===== config.mk =====
export PLATFORM = asap7
export DESIGN_NAME = parity_frame_rx
export DESIGN_NICKNAME = d
export VERILOG_FILES = /design/src/rtl/parity_frame_rx.sv
export SDC_FILE = /design/constraint.sdc
export NUM_CORES = 1
export LEC_CHECK = 0
export ABC_AREA = 1
export BUFFER_PORTS_ARGS = -buffer_cell BUFx4_ASAP7_75t_R
export CORE_ASPECT_RATIO = 0.9
export CORE_MARGIN = 1
export CORE_UTILIZATION = 50
export CORNER = TC
export CTS_BUF_LIST = BUFx4_ASAP7_75t_R BUFx8_ASAP7_75t_R
export DETAILED_ROUTE_END_ITERATION = 7
export GPL_TIMING_DRIVEN = 0
export HOLD_SLACK_MARGIN = 6.0
export PLACE_DENSITY_LB_ADDON = 0.15
export SLEW_MARGIN = 20
export SYNTH_ARGS = -nofsm -noshare
export SYNTH_HDL_FRONTEND = slang
export SYNTH_SLANG_ARGS = --single-unit

===== constraint.sdc =====
# times in ps, capacitances in fF
create_clock -name clk -period 220 [get_ports clk]
set_input_delay 22 -clock clk [delete_from_list [all_inputs] [get_ports clk]]
set_output_delay 22 -clock clk [all_outputs]
set_load 2 [all_outputs]

===== src/rtl/parity_frame_rx.sv =====
// parity_frame_rx: serial frame receiver with XOR parity check.
// Deserialises frames of start(0) / DATA_W data bits (LSB first) / parity /
// stop(1) from sdi, sampling only when bit_en=1, and flags parity and
// framing errors on the delivered word.
//
// Parameters:
//   DATA_W      data bits per frame (1..32)
//   ODD_PARITY  0 = even parity, 1 = odd parity
// Ports:
//   clk, rst_n  clock, asynchronous active-low reset
//   bit_en      per-bit sample strobe
//   sdi         serial data in (idle high)
//   err_clr     clears the sticky error flags (PARITY_RX_STICKY_ERR_EN only)
//   data_out    last received data word
//   data_valid  one-cycle pulse when data_out/flags update
//   parity_err  parity mismatch on the last frame (sticky with the macro)
//   frame_err   stop bit was 0 on the last frame (sticky with the macro)
//   busy        frame in progress
// Build option: define PARITY_RX_STICKY_ERR_EN for sticky error flags.
module parity_frame_rx #(
    parameter int unsigned DATA_W     = 8,
    parameter bit          ODD_PARITY = 1'b0
) (
    input  logic              clk,
    input  logic              rst_n,
    input  logic              bit_en,
    input  logic              sdi,
`ifdef PARITY_RX_STICKY_ERR_EN
    input  logic              err_clr,
`endif
    output logic [DATA_W-1:0] data_out,
    output logic              data_valid,
    output logic              parity_err,
    output logic              frame_err,
    output logic              busy
);

    localparam int unsigned CNT_W = $clog2(DATA_W + 1);

    typedef enum logic [1:0] {
        IDLE,
        DATA,
        PARITY,
        STOP
    } state_t;

    state_t              state;
    state_t              state_nxt;
    logic [CNT_W-1:0]    bit_cnt;
    logic [DATA_W-1:0]   shreg;
    logic                acc;
    logic                perr_lat;
    logic                last_bit;

    assign last_bit = (bit_cnt == CNT_W'(DATA_W - 1));
    assign busy     = (state != IDLE);

    always_ff @(posedge clk or negedge rst_n) begin
        if (!rst_n) begin
            state <= IDLE;
        end else begin
            state <= state_nxt;
        end
    end

    always_comb begin
        state_nxt = state;
        if (bit_en) begin
            case (state)
                IDLE:    if (!sdi) state_nxt = DATA;
                DATA:    if (last_bit) state_nxt = PARITY;
                PARITY:  state_nxt = STOP;
                STOP:    state_nxt = IDLE;
                default: state_nxt = IDLE;
            endcase
        end
    end

    always_ff @(posedge clk or negedge rst_n) begin
        if (!rst_n) begin
            bit_cnt    <= '0;
            shreg      <= '0;
            acc        <= 1'b0;
            perr_lat   <= 1'b0;
            data_out   <= '0;
            data_valid <= 1'b0;
            parity_err <= 1'b0;
            frame_err  <= 1'b0;
        end else begin
            data_valid <= 1'b0;
`ifdef PARITY_RX_STICKY_ERR_EN
            if (err_clr) begin
                parity_err <= 1'b0;
                frame_err  <= 1'b0;
            end
`endif
            if (bit_en) begin
                case (state)
                    IDLE: begin
                        if (!sdi) begin
                            bit_cnt <= '0;
                            acc     <= ODD_PARITY;
                        end
                    end
                    DATA: begin
                        // bit k of the frame lands directly in position k
                        for (int unsigned i = 0; i < DATA_W; i++) begin
                            if (bit_cnt == CNT_W'(i)) shreg[i] <= sdi;
                        end
                        acc     <= acc ^ sdi;
                        bit_cnt <= bit_cnt + CNT_W'(1);
                    end
                    PARITY: begin
                        perr_lat <= acc ^ sdi;
                    end
                    STOP: begin
                        data_out   <= shreg;
                        data_valid <= 1'b1;
`ifdef PARITY_RX_STICKY_ERR_EN
                        // a new error overrides a simultaneous err_clr
                        parity_err <= perr_lat | (parity_err & ~err_clr);
                        frame_err  <= ~sdi | (frame_err & ~err_clr);
`else
                        parity_err <= perr_lat;
                        frame_err  <= ~sdi;
`endif
                    end
                    default: ;
                endcase
            end
        end
    end

endmodule


After elaboration in Yosys (flattened, before gate mapping)
Index checks and enable logic that the tools add are counted.
Widths: inputs -> output; s select.
- reductions and logical operators: 16
- bitwise gates (word level): 2
- mux-type cells: 9
- equal/unequal tests: 12
- add/sub/neg operators: 1
- operator list (kind ; count):
    $reduce_and 3->1 ; 10
    $eq 4x3->1 const B ; 4
    $eq 4x2->1 const B ; 2
    $pmux 2 s4 ; 1
    $pmux 4 s2 ; 1
    $add 4x1->4 const B ; 1
    $eq 2x2->1 const B ; 2
    $eq 4x1->1 const B ; 1
    $logic_not 4->1 ; 1
    $mux 2 ; 2
    $mux 4 ; 1
    $ne 2x2->1 const B ; 2
    $reduce_and 2->1 ; 2
    $reduce_bool 2->1 ; 2
    $mux 1 ; 3
    $eq 2x1->1 const B ; 1
    $logic_not 2->1 ; 1
    $pmux 1 s2 ; 1
    $not 1->1 ; 1
    $xor 1x1->1 ; 1
- output and inout port bits: 12
- flip-flop bits (word level): 27
- bits of input ports: 4

Longest topological paths before layout
Gate-level depths: netlist (run 1).
- depth in word-level cells: 3
- depth in mapped cells: 6
- gate-level depth less buffers: 5

Worst setup path after synthesis (run 1)
Ideal clock, no wire load.
- path type: register to register
- from: register state[1]
- to: register bit_cnt[1]
- data required time: 192.5 ps
- arrival time: 192.0 ps
- clock period less this slack: 219.5 ps
- slack: 0.5 ps
- cell stages (with the launch flop): 5
- buffers on the path: 0
- cells stage by stage: DFFASRHQNx1 -> INVx5 -> AOI211x1 -> NOR2x1 -> AOI21x1
- cells in the longest elaborated chain, start to end: 3
- elaborated cells between the ends (all ways): 6
- classes of those cells: 2 x eq/ne; 1 x mux; 3 x reduce/logical
- RTL lines (what ; line ; source):
    start, declared ; 47 ; state_t state;
    start signal, assigned ; 62 ; state <= state_nxt;
    $eq 2x1->1 / $logic_not 2->1 (equally long branches) ; 98 ; case (state)
    $reduce_bool 2->1 (no line) / $ne 2x2->1 (equally long branches) ; - ;
    $reduce_and 3->1 (no line) ; - ;
    end signal, assigned ; 111 ; bit_cnt <= bit_cnt + CNT_W'(1);
    end, declared ; 49 ; logic [CNT_W-1:0] bit_cnt;
Parallel ways exist; a longest one is shown, timed or not.
A chain may end at the register's enable or synchronous reset.

Worst setup path after layout (run 1)
- from: register state[1]
- to: output port busy
- cells in the longest elaborated chain, start to end: 1
- RTL lines (what ; line ; source):
    $reduce_bool 2->1 ; 56 ; assign busy = (state != IDLE);
    end, declared ; 35 ; output logic busy
Every way passes these cells.

==> metrics, run 1 <==
global-route wire length before repair 538 um; Synth cell types 26; drt drc 0; largest net degree at the start of global routing 28; gr usage total 0.05589; final hold violation count 0; Startpoint Class flip-flop; MaxCap Viol Count 0; dpl hpwl 242 um; H-tree depth 1; clk sinks 27; Worst EP arrival 188 ps; RR Endpoint shreg[1]; Tmin final 209.9 ps; port bufs 14; fin nets 213; total iterations of the first detailed-routing run 2; WS Path Type reg2out; area grow syn2layout 23.66%; drt via density 5.240; Synth Cell Area 22.25 um2; RSZ-0062 raised after global routing no; Longest Clk Path Bufs 2; Layout Utilization 0.6360; sequential fraction of the synthesis area 0.4600; CP Capture Type output port; WL M2 120 um; ANT nets after route 0; commonest non-fill, non-tap cell in the layout INVx1; vias in the first global route 1256; Core Area 43.26 um2; IR drop worst, VDD 0.009216 V; achievable clock frequency 4763 MHz; Starting Density 0.5143; clock latency on the worst-skew pair 54 ps; root buf cell BUFx4; Setup Skew 2.686 ps; Worst R2R Start state[1]; Die Y 8.328 um; dpl cells 240; Mean Syn Cell Area 0.1445 um2; Final Max Slew Viols 0; TritonCTS clock tree done; fin crit share 0.9543; clock-pin slew on the worst setup and hold paths 27 ps; share of layout cells above drive strength 1 0.2452; die area 75.21 um2; WL/cell 1.224 um; Final setup viols 0; worst hold path class in2async; Worst R2R Path Depth 6; worst-margin pin slew 118.2 ps; TritonCTS buffer count 3; Fillers 245; I/O pin total 16; Detailed Route WL 311 um; vias 1331; LEAKAGE 0.01819 uW; fin cells 254; wire length on M4 30 um; most frequent cells in the layout 30 x INVx1, 27 x DFFASRHQNx1, 27 x TIEHIx1; pwr/cell area 29390 nW/um2; DIE WIDTH 9.031 um; Std-Cell Rows 23; gpl congestion 0.4878; DR WL M3 152 um; flop2flop setup slack 13 ps; flops & latches, synth 27; 1st-iter DRT viols 27; outcome finished clean; Rel. slew slack 0.6307; grt total ovfl 0; crit path max fanout 4; Synth Instances 154; Worst Path Required 198 ps; Yosys warnings 1; post-CTS sizing 0; ANT cells 0
timing repair:
item                       CTS  global route
hold endpoints to repair    30             0
pin swaps                    0             2
hold buffers                 3             0
setup endpoints to repair   13             2
cloned                       0             0
setup buffers                2             5
flip-flops by register name (all words and copies together), names as in the netlist:
signal / cells
data_out: 8
shreg: 8
bit_cnt: 4
state: 2
acc: 1
data_valid: 1
frame_err: 1
parity_err: 1
perr_lat: 1
cell usage after synthesis, drive strengths merged:
library cell | n | area share
AOI21 | 3 | 0.016
NOR2 | 21 | 0.088
NAND2 | 15 | 0.059
AND2 | 3 | 0.012
AND3 | 3 | 0.017
NAND3 | 11 | 0.085
XOR2 | 1 | 0.0072
DFFASRHQN | 27 | 0.46
OR3 | 1 | 0.0039
OAI21 | 9 | 0.047
AO21 | 12 | 0.047
BUF | 5 | 0.039
TIEHI | 1 | 0.0020
INV | 34 | 0.075
OAI22 | 1 | 0.0066
OA21 | 6 | 0.028
AOI211 | 1 | 0.0079
critical path, stage by stage (launching register included):
cell and delay (ps):
DFFASRHQNx1 63, BUFx6f 26, NAND2x1 16, BUFx4 27
area by class of cell:
type,instances,area [um2],share of cell area
Buffer,5,0.8748,0.03180
Clock buffer,4,0.4082,0.01484
Multi-Input combinational cell,87,9.433,0.3429
Tap cell,46,1.341,0.04875
Tie cell,27,1.181,0.04293
Inverter,34,1.662,0.06041
Timing Repair Buffer,24,2.377,0.08638
Sequential cell,27,10.24,0.3720
stage by stage:
step | setup TNS, ps | hold slack (ps) | area, um2 | power, uW | setup slack (ps)
3_5_place_dp | -46.29 | 36.94 | 26.16 | 710.2 | -11.87
5_1_grt | 0 | 19.06 | 27.51 | 843.9 | 5.744
4_1_cts | 0 | 20.45 | 27.02 | 796.0 | 5.908
6_report | 0 | 16.70 | 27.51 | 808.5 | 10.06
2_1_floorplan | 0 | 0.8373 | 23.39 | 626.3 | 0.4880
3_3_place_gp | -39.81 | 36.48 | 26.16 | 704.4 | -11.97
worst max-delay path by stage:
stage | from | to | slack, ps | cells after the start
2_1_floorplan | state[1] | bit_cnt[1] | 0.5 | 4
3_3_place_gp | state[1] | bit_cnt[1] | -12 | 4
3_5_place_dp | state[1] | bit_cnt[1] | -12 | 4
4_1_cts | bit_cnt[1] | shreg[7] | 6 | 5
5_1_grt | state[1] | busy | 6 | 3
6_report | state[1] | busy | 10 | 3
power breakdown:
| group | switching [uW] | internal, uW |
|---|---|---|
| Combinational | 248 | 209 |
| Sequential | 43.3 | 235 |
| Clock | 41.3 | 32.9 |
kinds of logic (layout without fill, tap and decap cells):
family / Yosys count / in the layout / synth area share
other: 1 / 27 / 0.001966
AO/OA/AOI/OAI: 32 / 32 / 0.1520
flip-flops: 27 / 27 / 0.4600
buffers and inverters: 39 / 67 / 0.1140
AND/OR/NAND/NOR: 54 / 54 / 0.2647
XOR/XNOR: 1 / 1 / 0.007208
metal layers:
metal | track usage | up-vias | share of wire
M4 | 0.01570 | 11 | 0.096
M5 | 0.01350 | 0 | 0.023
M2 | 0.1287 | 709 | 0.39
M7 | 0 | - | 0
M6 | 0 | 0 | 0
M1 | - | 550 | -
M3 | 0.1145 | 61 | 0.49
(Power assumes the default switching activity.)
==> inputs of run 2 (changes only) <==
ABC_AREA = unset   (was 1)
==> metrics, run 2 <==
IR drop worst, VDD 0.009815 V; WL/cell 1.369 um; Yosys top cell by area DFFASRHQNx1; hold wc startpoint sdi; gpl congestion 0.4757; Simple-Gate Fraction of Synth Area 0.2174; Rel. slew slack 0.6332; clock latency on the worst-skew pair 55 ps; share of layout cells above drive strength 1 0.3655; Setup Skew 3.627 ps; vias in the first global route 1261; Fillers 228; Worst Path Required 258 ps; top cell type's share of synthesized area 0.5036; fin crit share 0.9744; sequential fraction of the synthesis area 0.5036; crit path max fanout 8; TritonCTS buffer count 3; worst hold path class in2reg; area grow syn2layout 28.12%; grt total ovfl 0; most frequent cells in the layout 27 x DFFASRHQNx1, 27 x TIEHIx1, 20 x INVx1; CP max-delay cell DFFASRHQNx1; post-route setup TNS 0 ps; TritonCTS clock tree done; Hold Slack 10.06 ps; CP bufs+invs 1; flops & latches, synth 27; dpl cells 223; critical-path cell list INVx2 -> AND5x2 -> AND2x2 -> AO21x1; adder-cell share of the synthesized area 0; MaxCap Viol Count 0; RSZ-0062 raised after global routing yes; Tmin final 214.4 ps; top cells by area, synth DFFASRHQNx1 50%, OA21x2 8.0%, NAND2x1 7.3%; largest net degree at the start of global routing 28; largest family of logic cells by synthesized area simple AND/OR/NAND/NOR gates; wire length on M4 19 um; dpl hpwl 232.2 um; Longest Clk Path Bufs 2; critical path's top delay family simple AND/OR/NAND/NOR gates; flop2flop setup slack 6 ps; outcome finished clean; Final Max Slew Viols 0; Starting Density 0.5152; final hold violation count 0; WS Path Type reg2reg; Synth Cell Area 20.33 um2; root buf cell BUFx4; CP Capture Type flip-flop; most frequent cell after synthesis DFFASRHQNx1; vias 1389; drt via density 5.763; gr usage total 0.06140; drt drc 0; Worst EP arrival 253 ps; RR Endpoint shreg[0]; Final setup viols 0; 1st-iter DRT viols 19; Core Area 39.45 um2; worst-margin pin slew 117.4 ps; fin cells 241; H-tree depth 1; Top FF cell, synth DFFASRHQNx1; Worst path max stage delay 73 ps; Worst R2R Path Depth 4; Die Y 8.048 um; Synth cell types 25; total iterations of the first detailed-routing run 2; DR WL M3 169 um; ANT cells 0; achievable clock frequency 4665 MHz; Synth async-reset ratio 1.000; pwr/cell area 30700 nW/um2; die area 70.18 um2; global-route wire length before repair 563 um; port bufs 14; ANT nets after route 0; LEAKAGE 0.01886 uW; Yosys warnings 1; Startpoint Class flip-flop; I/O pin total 16; clk sinks 27; Compound-Gate Fraction of Synth Area 0.1750; DIE WIDTH 8.720 um; WL M2 133 um; Synth Instances 139; Detailed Route WL 330 um; top flop regs data_out x8, shreg x8, bit_cnt x4; top cells by count, synth 27 x DFFASRHQNx1, 22 x INVx1, 17 x NAND2x1; Mean Syn Cell Area 0.1462 um2; Hold EP shreg[6]; Worst R2R Start state[0]; clock-pin slew on the worst setup and hold paths 28 ps; fin nets 202; Std-Cell Rows 22; hold depth 3; post-synthesis xor/xnor area fraction 0.007891
run 2: cells by family after synthesis:
| logic type | count (synthesis) |
|---|---|
| AO/OA/AOI/OAI | 34 |
| XOR/XNOR | 1 |
| buffers and inverters | 30 |
| flip-flops | 27 |
| other | 1 |
| AND/OR/NAND/NOR | 46 |
run 2: worst max-delay path by stage:
stage	start	to	slack (ps)	cells past startpoint
2_1_floorplan	bit_cnt[2]	shreg[7]	-15	4
3_3_place_gp	bit_cnt[2]	shreg[7]	-25	4
3_5_place_dp	bit_cnt[2]	shreg[7]	-26	4
4_1_cts	bit_cnt[0]	shreg[7]	-0.1	5
5_1_grt	bit_cnt[1]	bit_cnt[3]	0.2	4
6_report	state[0]	shreg[0]	6	4
run 2: tightest hold or removal path: stages:
cell and delay (ps):
BUFx4 25, AND4x1 17, AO21x1 17
run 2: stage by stage:
stage	util	instance area (um2)	setup WS [ps]	power, uW
after floorplan	-	21.46	-14.70	600.0
after global placement	0.6127	24.17	-24.77	677.9
after detailed placement	0.6127	24.17	-26.48	684.3
after CTS	0.6445	25.43	-0.1481	782.8
after global routing	0.6600	26.04	0.1551	828.9
final	0.6600	26.04	5.623	799.5
run 2: power by group:
group,switching [uW],internal [uW]
Sequential,44.6,247
Combinational,199,234
Clock,42.4,33.0
run 2: what timing repair did:
item | 4_1_cts | 5_1_grt
gates cloned | 0 | 0
endpoints found under the hold margin | 28 | 0
gates resized for setup | 8 | 3
pin swaps | 4 | 6
setup endpoints to repair | 17 | 17
hold buffers | 3 | 0
setup buffers | 5 | 8
run 2: cell type report:
class | count | area (um2) | area share
well taps | 44 | 1.283 | 0.04927
multi-input cells | 81 | 8.311 | 0.3191
tie cells | 27 | 1.181 | 0.04535
plain buffers | 6 | 0.7727 | 0.02968
repair buffers | 30 | 2.858 | 0.1097
inverters | 22 | 0.9914 | 0.03807
flip-flops and latches | 27 | 10.24 | 0.3931
clock buffers | 4 | 0.4082 | 0.01568
run 2: per-layer routing:
| metal | share of wire | track usage | up-vias |
|---|---|---|---|
| M3 | 0.51 | 0.1281 | 63 |
| M7 | 0 | 0 | - |
| M6 | 0 | 0 | 0 |
| M1 | - | - | 542 |
| M5 | 0.024 | 0.01932 | 0 |
| M2 | 0.40 | 0.1367 | 773 |
| M4 | 0.058 | 0.01517 | 11 |
==> inputs of run 3 (changes only) <==
CORE_UTILIZATION = 54   (was 50)
==> metrics, run 3 (synthesis results as in run 2) <==
Starting Density 0.5578; worst-margin pin slew 117.0 ps; die area 66.20 um2; placed cell areas 24.12 um2; CP max-delay cell DFFASRHQNx1; clk sinks 27; Std-Cell Rows 21; fin crit share 0.9857; crit path max fanout 8; Worst Path Required 258 ps; drt via density 5.819; ANT cells 0; WL M2 122 um; RSZ-0062 raised after global routing yes; clock-pin slew on the worst setup and hold paths 28 ps; H-tree depth 1; DR WL M3 169 um; IR drop worst, VDD 0.008576 V; vias 1379; Startpoint Class flip-flop; largest net degree at the start of global routing 28; Tmin final 216.9 ps; achievable clock frequency 4611 MHz; Die Y 7.819 um; critical-path cell list INVx2 -> AND5x2 -> AND3x1 -> OR2x2; 1st-iter DRT viols 10; Detailed Route WL 335 um; ANT nets after route 0; Longest Clk Path Bufs 2; CP bufs+invs 1; drt drc 0; WL/cell 1.414 um; Final setup viols 0; grt total ovfl 0; root buf cell BUFx4; worst hold path class in2reg; top flop regs data_out x8, shreg x8, bit_cnt x4; TritonCTS buffer count 3; Setup Skew 3.591 ps; fin nets 200; area grow syn2layout 26.47%; most frequent cells in the layout 27 x DFFASRHQNx1, 27 x TIEHIx1, 20 x INVx1; total iterations of the first detailed-routing run 2; Core Area 36.44 um2; Fillers 198; dpl hpwl 232.6 um; WS Path Type reg2reg; port bufs 14; global-route wire length before repair 551 um; critical path's top delay family simple AND/OR/NAND/NOR gates; final hold violation count 0; Final Max Slew Viols 0; gr usage total 0.06666; TritonCTS clock tree done; outcome finished clean; share of layout cells above drive strength 1 0.3538; vias in the first global route 1268; dpl cells 221; pwr/cell area 30460 nW/um2; Worst EP arrival 255 ps; MaxCap Viol Count 0; Rel. slew slack 0.6344; I/O pin total 16; Worst path max stage delay 73 ps; final instance area 25.70 um2; clock latency on the worst-skew pair 55 ps; wire length on M4 33 um; gpl congestion 0.4744; LEAKAGE 0.01847 uW; fin cells 237; DIE WIDTH 8.466 um; CP Capture Type flip-flop
-- run 3: changes by cell type in the layout (fill, tap and decap cells not counted) --
cell	change
BUFx3	-2
BUFx4	-1
INVx2	+1
NAND2x1	+1
NAND2x2	-1
-- run 3: layer usage --
layer / global-route usage / up-vias / part of all wire
M1: - / 538 / -
M2: 0.1462 / 749 / 0.36
M3: 0.1389 / 77 / 0.50
M4: 0.02191 / 15 / 0.099
M5: 0.02046 / 0 / 0.027
M6: 0 / 0 / 0
M7: 0 / - / 0
-- run 3: power breakdown --
part	internal, uW	switching, uW
combinational	225	198
clock	26.2	42.8
sequential	247	44.1
total	498	285
-- run 3: worst register-to-register path, stage delays in order, from the launching register on --
cell and delay, ps:
DFFASRHQNx1 73, INVx2 27, AND5x2 53, AND3x1 29, OR2x2 19
-- run 3: cell type report --
cell class	instances	area, um2	share of cell area
flip-flops and latches	27	10.24	0.3982
multi-input cells	81	8.252	0.3210
repair buffers	28	2.654	0.1032
well taps	42	1.225	0.04765
tie cells	27	1.181	0.04594
inverters	22	0.9914	0.03857
plain buffers	6	0.8019	0.03120
clock buffers	3	0.3062	0.01191
clock inverters	1	0.05832	0.002269
-- run 3: through the flow --
step | hold slack, ps | utilization | setup TNS, ps | setup WS [ps] | total power, uW
after floorplan | 0.8373 | - | -22.95 | -14.70 | 600.0
after global placement | 36.37 | 0.6619 | -63.54 | -24.67 | 677.9
after detailed placement | 36.88 | 0.6619 | -72.03 | -27.05 | 684.9
after CTS | 8.301 | 0.6923 | -5.976 | -2.963 | 771.5
after global routing | 7.497 | 0.7055 | -1.623 | -0.6021 | 811.2
final | 9.083 | 0.7055 | 0 | 3.150 | 783.0
-- run 3: repair_timing --
action / 4_1_cts / 5_1_grt
setup buffers: 5 / 6
pin swaps: 5 / 3
endpoints found under the hold margin: 28 / 0
hold buffers: 3 / 0
resized for setup: 5 / 7
endpoints found under the setup margin: 17 / 16
-- run 3: worst paths after layout --
kind	from	to	slack [ps]	depth (start not counted)
hold reg to reg	acc	acc	66	1
max in group asynchronous	rst_n	shreg[2]	172	3
setup / recovery	state[0]	shreg[2]	3	4
hold / removal	sdi	shreg[6]	9	3
setup reg to reg	state[0]	shreg[2]	3	4
min in group asynchronous	rst_n	shreg[0]	19	3
